===== src/rtl/count_mon_pkg.sv =====
// rtl/count_mon_pkg.sv - shared event codes and record layout for the count event monitor
//
// Purpose: event type encodings and the packed event record used by the
//          count monitor, its FIFO and anything that decodes ev_data.
// Contents:
//   EV_JUMP / EV_WRAP / EV_MATCH / EV_BOTH : 2-bit event type codes
//   CNT_W_DEF                              : default monitored count width
//   ev_rec_t                               : {ev_type, count} record
package count_mon_pkg;

  localparam int CNT_W_DEF = 4;

  localparam logic [1:0] EV_JUMP  = 2'b00;
  localparam logic [1:0] EV_WRAP  = 2'b01;
  localparam logic [1:0] EV_MATCH = 2'b10;
  localparam logic [1:0] EV_BOTH  = 2'b11;

  typedef struct packed {
    logic [1:0]           ev_type;
    logic [CNT_W_DEF-1:0] count;
  } ev_rec_t;

endpackage


===== src/rtl/event_fifo.sv =====
// rtl/event_fifo.sv - single-clock FIFO with registered head output
//
// Purpose: buffers event records; the head entry is held in a register so
//          rdata_o is glitch-free and stable while it is not popped.
// Ports:
//   clk_int, reset : clock, asynchronous active-high reset
//   push_i, wdata_i: write request and record; ignored when full unless
//                    a pop happens in the same cycle
//   pop_i          : read request; ignored when empty
//   full_o, empty_o: occupancy flags
//   level_o        : number of stored entries, 0..DEPTH
//   rdata_o        : registered head record
module event_fifo #(
  parameter int DEPTH = 4,
  parameter int WIDTH = 6
) (
  input  logic                     clk_int,
  input  logic                     reset,
  input  logic                     push_i,
  input  logic [WIDTH-1:0]         wdata_i,
  input  logic                     pop_i,
  output logic                     full_o,
  output logic                     empty_o,
  output logic [$clog2(DEPTH):0]   level_o,
  output logic [WIDTH-1:0]         rdata_o
);

  localparam int PTR_W = $clog2(DEPTH);
  localparam int LVL_W = PTR_W + 1;

  logic [WIDTH-1:0] mem [DEPTH];
  logic [PTR_W-1:0] wr_ptr_q, rd_ptr_q, rd_nxt;
  logic [LVL_W-1:0] level_q, level_d;
  logic [WIDTH-1:0] head_q, head_d;
  logic             wr_en, rd_en;

  always_comb begin
    empty_o = (level_q == '0);
    full_o  = (level_q == LVL_W'(DEPTH));
    rd_en   = pop_i && !empty_o;
    // A full FIFO still takes a write when the head leaves in the same cycle.
    wr_en   = push_i && (!full_o || rd_en);
    rd_nxt  = rd_ptr_q + 1'b1;

    // Head register tracks whatever entry will be at rd_ptr after this edge.
    // With a single stored entry being popped, the only candidate is the
    // incoming write (mem[rd_nxt] would be stale).
    head_d = head_q;
    if (rd_en) begin
      if (level_q == LVL_W'(1)) begin
        if (wr_en) head_d = wdata_i;
      end else begin
        head_d = mem[rd_nxt];
      end
    end else if (wr_en && empty_o) begin
      head_d = wdata_i;
    end

    level_d = level_q;
    case ({wr_en, rd_en})
      2'b10:   level_d = level_q + 1'b1;
      2'b01:   level_d = level_q - 1'b1;
      default: level_d = level_q;
    endcase
  end

  always_ff @(posedge clk_int or posedge reset) begin
    if (reset) begin
      wr_ptr_q <= '0;
      rd_ptr_q <= '0;
      level_q  <= '0;
      head_q   <= '0;
    end else begin
      if (wr_en) wr_ptr_q <= wr_ptr_q + 1'b1;
      if (rd_en) rd_ptr_q <= rd_nxt;
      level_q <= level_d;
      head_q  <= head_d;
    end
  end

  // Storage is intentionally not reset.
  always_ff @(posedge clk_int) begin
    if (wr_en) mem[wr_ptr_q] <= wdata_i;
  end

  assign level_o = level_q;
  assign rdata_o = head_q;

endmodule


===== src/rtl/count_event_fifo.sv =====
// rtl/count_event_fifo.sv - classifies counter transitions and queues event records
//
// Purpose: samples count every cycle, detects WRAP / MATCH / BOTH / JUMP
//          transitions against the previous sample and buffers
//          {type, count} records in event_fifo.
// Ports:
//   clk_int, reset : clock, asynchronous active-high reset
//   count          : monitored counter value
//   match_val      : threshold compared against count
//   ev_valid       : head record available
//   ev_ready       : consumer accepts the head record
//   ev_data        : head record {type[1:0], count}
//   level          : FIFO occupancy
//   overflow       : sticky, a record was dropped
//   clr_ovf        : clears overflow (a same-cycle drop wins)
module count_event_fifo
  import count_mon_pkg::*;
#(
  parameter int DEPTH = 4,
  parameter int CNT_W = 4
) (
  input  logic                   clk_int,
  input  logic                   reset,
  input  logic [CNT_W-1:0]       count,
  input  logic [CNT_W-1:0]       match_val,
  output logic                   ev_valid,
  input  logic                   ev_ready,
  output logic [CNT_W+1:0]       ev_data,
  output logic [$clog2(DEPTH):0] level,
  output logic                   overflow,
  input  logic                   clr_ovf
);

  logic [CNT_W-1:0] prev_count_q, prev_inc;
  logic             prev_vld_q;
  logic             overflow_q, overflow_d;
  logic             changed, is_wrap, is_match, is_seq;
  logic             ev_push, pop, drop;
  logic [1:0]       ev_type;
  logic             fifo_full, fifo_empty;

  always_comb begin
    prev_inc = prev_count_q + 1'b1;
    changed  = prev_vld_q && (count != prev_count_q);
    is_wrap  = (prev_count_q == '1) && (count == '0);
    is_match = (count == match_val);
    is_seq   = (count == prev_inc);

    // Priority: BOTH > WRAP > MATCH > JUMP; an in-sequence step is silent.
    ev_type = EV_JUMP;
    ev_push = 1'b0;
    if (changed) begin
      if (is_wrap && is_match) begin
        ev_type = EV_BOTH;
        ev_push = 1'b1;
      end else if (is_wrap) begin
        ev_type = EV_WRAP;
        ev_push = 1'b1;
      end else if (is_match) begin
        ev_type = EV_MATCH;
        ev_push = 1'b1;
      end else if (!is_seq) begin
        ev_type = EV_JUMP;
        ev_push = 1'b1;
      end
    end

    pop  = ev_valid && ev_ready;
    drop = ev_push && fifo_full && !pop;

    overflow_d = overflow_q;
    if (drop)         overflow_d = 1'b1;
    else if (clr_ovf) overflow_d = 1'b0;
  end

  always_ff @(posedge clk_int or posedge reset) begin
    if (reset) begin
      prev_count_q <= '0;
      prev_vld_q   <= 1'b0;
      overflow_q   <= 1'b0;
    end else begin
      prev_count_q <= count;
      prev_vld_q   <= 1'b1;
      overflow_q   <= overflow_d;
    end
  end

  event_fifo #(
    .DEPTH (DEPTH),
    .WIDTH (CNT_W + 2)
  ) u_fifo (
    .clk_int (clk_int),
    .reset   (reset),
    .push_i  (ev_push),
    .wdata_i ({ev_type, count}),
    .pop_i   (ev_ready),
    .full_o  (fifo_full),
    .empty_o (fifo_empty),
    .level_o (level),
    .rdata_o (ev_data)
  );

  assign ev_valid = !fifo_empty;
  assign overflow = overflow_q;

endmodule


===== config.mk =====
export PLATFORM = asap7
export DESIGN_NAME = count_event_fifo
export DESIGN_NICKNAME = d
export VERILOG_FILES = /design/src/rtl/count_mon_pkg.sv /design/src/rtl/event_fifo.sv /design/src/rtl/count_event_fifo.sv
export SDC_FILE = /design/constraint.sdc
export NUM_CORES = 1
export LEC_CHECK = 0
export BUFFER_PORTS_ARGS = -buffer_cell BUFx2_ASAP7_75t_R
export CAP_MARGIN = 40
export CORE_MARGIN = 1
export CORE_UTILIZATION = 60
export CORNER = TC
export DETAILED_ROUTE_END_ITERATION = 6
export PLACE_DENSITY_LB_ADDON = 0.25
export SLEW_MARGIN = 20
export SYNTH_ARGS = -nofsm -noshare
export SYNTH_HDL_FRONTEND = slang
export SYNTH_SLANG_ARGS = --single-unit
export TNS_END_PERCENT = 1

===== constraint.sdc =====
# times in ps, capacitances in fF
create_clock -name clk_int -period 700 [get_ports clk_int]
set_input_delay 105 -clock clk_int [delete_from_list [all_inputs] [get_ports clk_int]]
set_output_delay 105 -clock clk_int [all_outputs]
set_load 3 [all_outputs]

==> qor.yml <==
worstSetupPathType: "flop to flop"
rsz0062_at_grt: "no"
synth-simple-area-share: 0.226
nets: 295
cts_resized: 0
setup_viol: 0
endpoint_kind: "flop"
clkLatencyLatePin_ps: 55
swShare: 0.381
grt_util_all_layers: 0.0846
path_clk_slew_ps: 39
hold_viol_final: 0
finalSetupTns_ps: 0
ios: 23
grt_pass1_wl_um: 974
antenna_left: 0
initialDrtViolationCount: 27
startpoint_type: "flop"
synthAdderAreaFrac: 0
drt_wl_total_um: 588
fin_ws_ps: 358
skew_ps: 5.33
power_frac_comb: 0.451
synth-compound-area-share: 0.247
place_ws_ps: 303
dieArea_um2: 91.5
tightestPinTransition_ps: 167
cts_buffer_depth: 2
cts_setup_buffers: 0
coreArea_um2: 54.7
ys_seq_elements: 43
path_max_fanout: 9
hold_start: "clr_ovf"
p_per_area_nw_per_um2: 9160
synth_comb_area_leader: "compound AO/OA/AOI/OAI gates"
synthesis.area_um2: 34.3
viasPerCell: 6.70
arrival_ps: 388
cts-buffers-inserted: 5
drive_gt1_frac: 0.306
p_switching_w: 0.000134
area_growth_pct: 11.5
drtPass1Iterations: 4
netlist_instances: 244
cp-startpoint: "prev_count_q[1]"
die_h_um: 9.56
cp.required_ps: 745
p_leak_nw: 26.4
p_clk_frac: 0.110
report.final.slew_viol_count: 0
p_seq_frac: 0.439
max_freq_mhz: 2920
yosys.area_share.xor_xnor: 0.0616
seq_area_frac_synth: 0.414
num_vias: 2266
rows: 27
dp_hpwl_um: 453
finalWeightedCongestion: 0.525
peakVddDrop_mv: 1.78
grt_max_degree: 20
cap_violations: 0
syn_area_per_cell_um2: 0.141
clock_sinks: 43
status: "completed"
cts_tree: "done"
grt_overflow_total: 0
reg2reg_from: "prev_count_q[1]"
grt_pass1_vias: 2116
hold_buffers: 0
wl_per_cell_um: 1.74
hold_class: "input pin to flop"
htreeDepth: 2
portBuffers: 22
n_antenna_cell: 0
die_x_um: 9.56
ys_warn_count: 1
drc: 0
synth_cell_types: 37
slew_headroom: 0.477
fin_crit_sh: 0.489
fillers: 304
initial_core_util: 0.627
clockRootBuffer: "BUFx2"
fin_crit_ps: 342
power.internal_w: 0.000217
-- flip-flops by register name, indices dropped and copies added (netlist names) --
signal	flops
u_fifo.rdata_o	6
prev_vld_q	1
u_fifo.level_o	3
u_fifo.wr_ptr_q	2
overflow	1
u_fifo.mem	24
u_fifo.rd_ptr_q	2
prev_count_q	4
-- kinds of logic (layout without fill, tap and decap cells) --
family,count (synthesis),count (layout)
DFF,43,43
other,1,20
xor gates and xnor gates,13,13
AOI/OAI and AO/OA,74,74
and+or+nand+nor,82,82
buffers and inverters,31,52
-- layout by cell type (no fill, tap or decap), types with 3 or more instances in the layout --
cell         instances
OA21x2              12
DFFHQNx1            24
AOI21x1             15
AND3x1              11
TIEHIx1             20
INVx1               22
BUFx2               27
OR2x2                3
AO21x1              19
NOR2x1              11
AND4x1               6
OAI21x1              5
OR4x1                4
DFFASRHQNx1         19
XOR2x2               4
OR3x1               18
OA22x2               5
OA211x2             10
NAND2x1             16
XNOR2x2              7
AND2x2               8
-- power groups by stage --
stage               combinational, W  sequential, W  clock [W]
finish                      0.000158       0.000154  0.0000385
global route                0.000166       0.000156  0.0000411
CTS                         0.000158       0.000154  0.0000389
detailed placement          0.000158       0.000157          0
global placement            0.000157       0.000157          0
floorplan                   0.000152       0.000142          0
-- layout make-up --
type / instances / area [um^2] / share of cell area
Clock buffer: 6 / 0.569 / 0.0149
Clock inverter: 2 / 0.146 / 0.00381
Inverter: 22 / 0.962 / 0.0252
Multi-Input combinational cell: 169 / 18.3 / 0.479
Sequential cell: 43 / 14.2 / 0.371
Tap cell: 54 / 1.57 / 0.0412
Tie cell: 20 / 0.875 / 0.0229
Timing Repair Buffer: 22 / 1.60 / 0.0419
-- worst max-delay path: stages, from the launching register on --
cell and delay (ps):
DFFASRHQNx1 83, XOR2x2 44, OA211x2 29, OA21x2 31
AOI211x1 64, NAND2x2 49, AO21x2 31
-- Yosys cell counts, drive strengths merged --
library cell | n | share of area
AOI21 | 15 | 0.051
DFFASRHQN | 19 | 0.21
NOR2 | 11 | 0.028
AND3 | 11 | 0.028
OAI22 | 1 | 0.0042
AO21 | 20 | 0.051
XNOR2 | 8 | 0.038
INV | 22 | 0.028
NAND3 | 1 | 0.0047
OR4 | 4 | 0.012
OA211 | 10 | 0.034
OA22 | 5 | 0.021
BUF | 9 | 0.023
OA222 | 1 | 0.0051
TIEHI | 1 | 0.0013
OR3 | 18 | 0.046
AOI211 | 2 | 0.010
AND2 | 9 | 0.025
AO211 | 2 | 0.014
OAI21 | 5 | 0.017
NOR3 | 1 | 0.0085
OA21 | 12 | 0.036
DFFHQN | 24 | 0.20
OR2 | 3 | 0.0076
AO32 | 1 | 0.0034
NAND2 | 17 | 0.045
AND4 | 7 | 0.021
XOR2 | 5 | 0.024
-- through the flow --
step / utilization / hold WS, ps / std cells / area, um^2 / power [W]
6_report: 0.699 / 49.8 / 338 / 38.3 / 0.000351
5_1_grt: 0.699 / 47.0 / 338 / 38.3 / 0.000363
4_1_cts: 0.699 / 48.3 / 338 / 38.3 / 0.000351
3_5_place_dp: 0.686 / 52.8 / 330 / 37.5 / 0.000315
3_3_place_gp: 0.686 / 53.4 / 330 / 37.5 / 0.000314
2_1_floorplan: - / 49.3 / 263 / 35.2 / 0.000294
-- metal layers --
layer	GRT usage	vias up	wire length, um
M7	0	-	0
M6	0	0	0
M5	0.0245	0	22
M4	0.0230	27	49
M3	0.173	115	304
M2	0.189	1220	212
M1	-	904	-
-- worst paths after layout --
path / cells past startpoint / to / slack, ps
max in group asynchronous: 2 / prev_count_q[1] / 582
setup / recovery: 6 / u_fifo.mem[1][2] / 358
hold reg to reg: 1 / u_fifo.mem[3][4] / 51
setup reg to reg: 6 / u_fifo.mem[1][2] / 358
min in group asynchronous: 2 / u_fifo.rdata_o[5] / 84
hold / removal: 2 / overflow / 50
(Power assumes the default switching activity.)
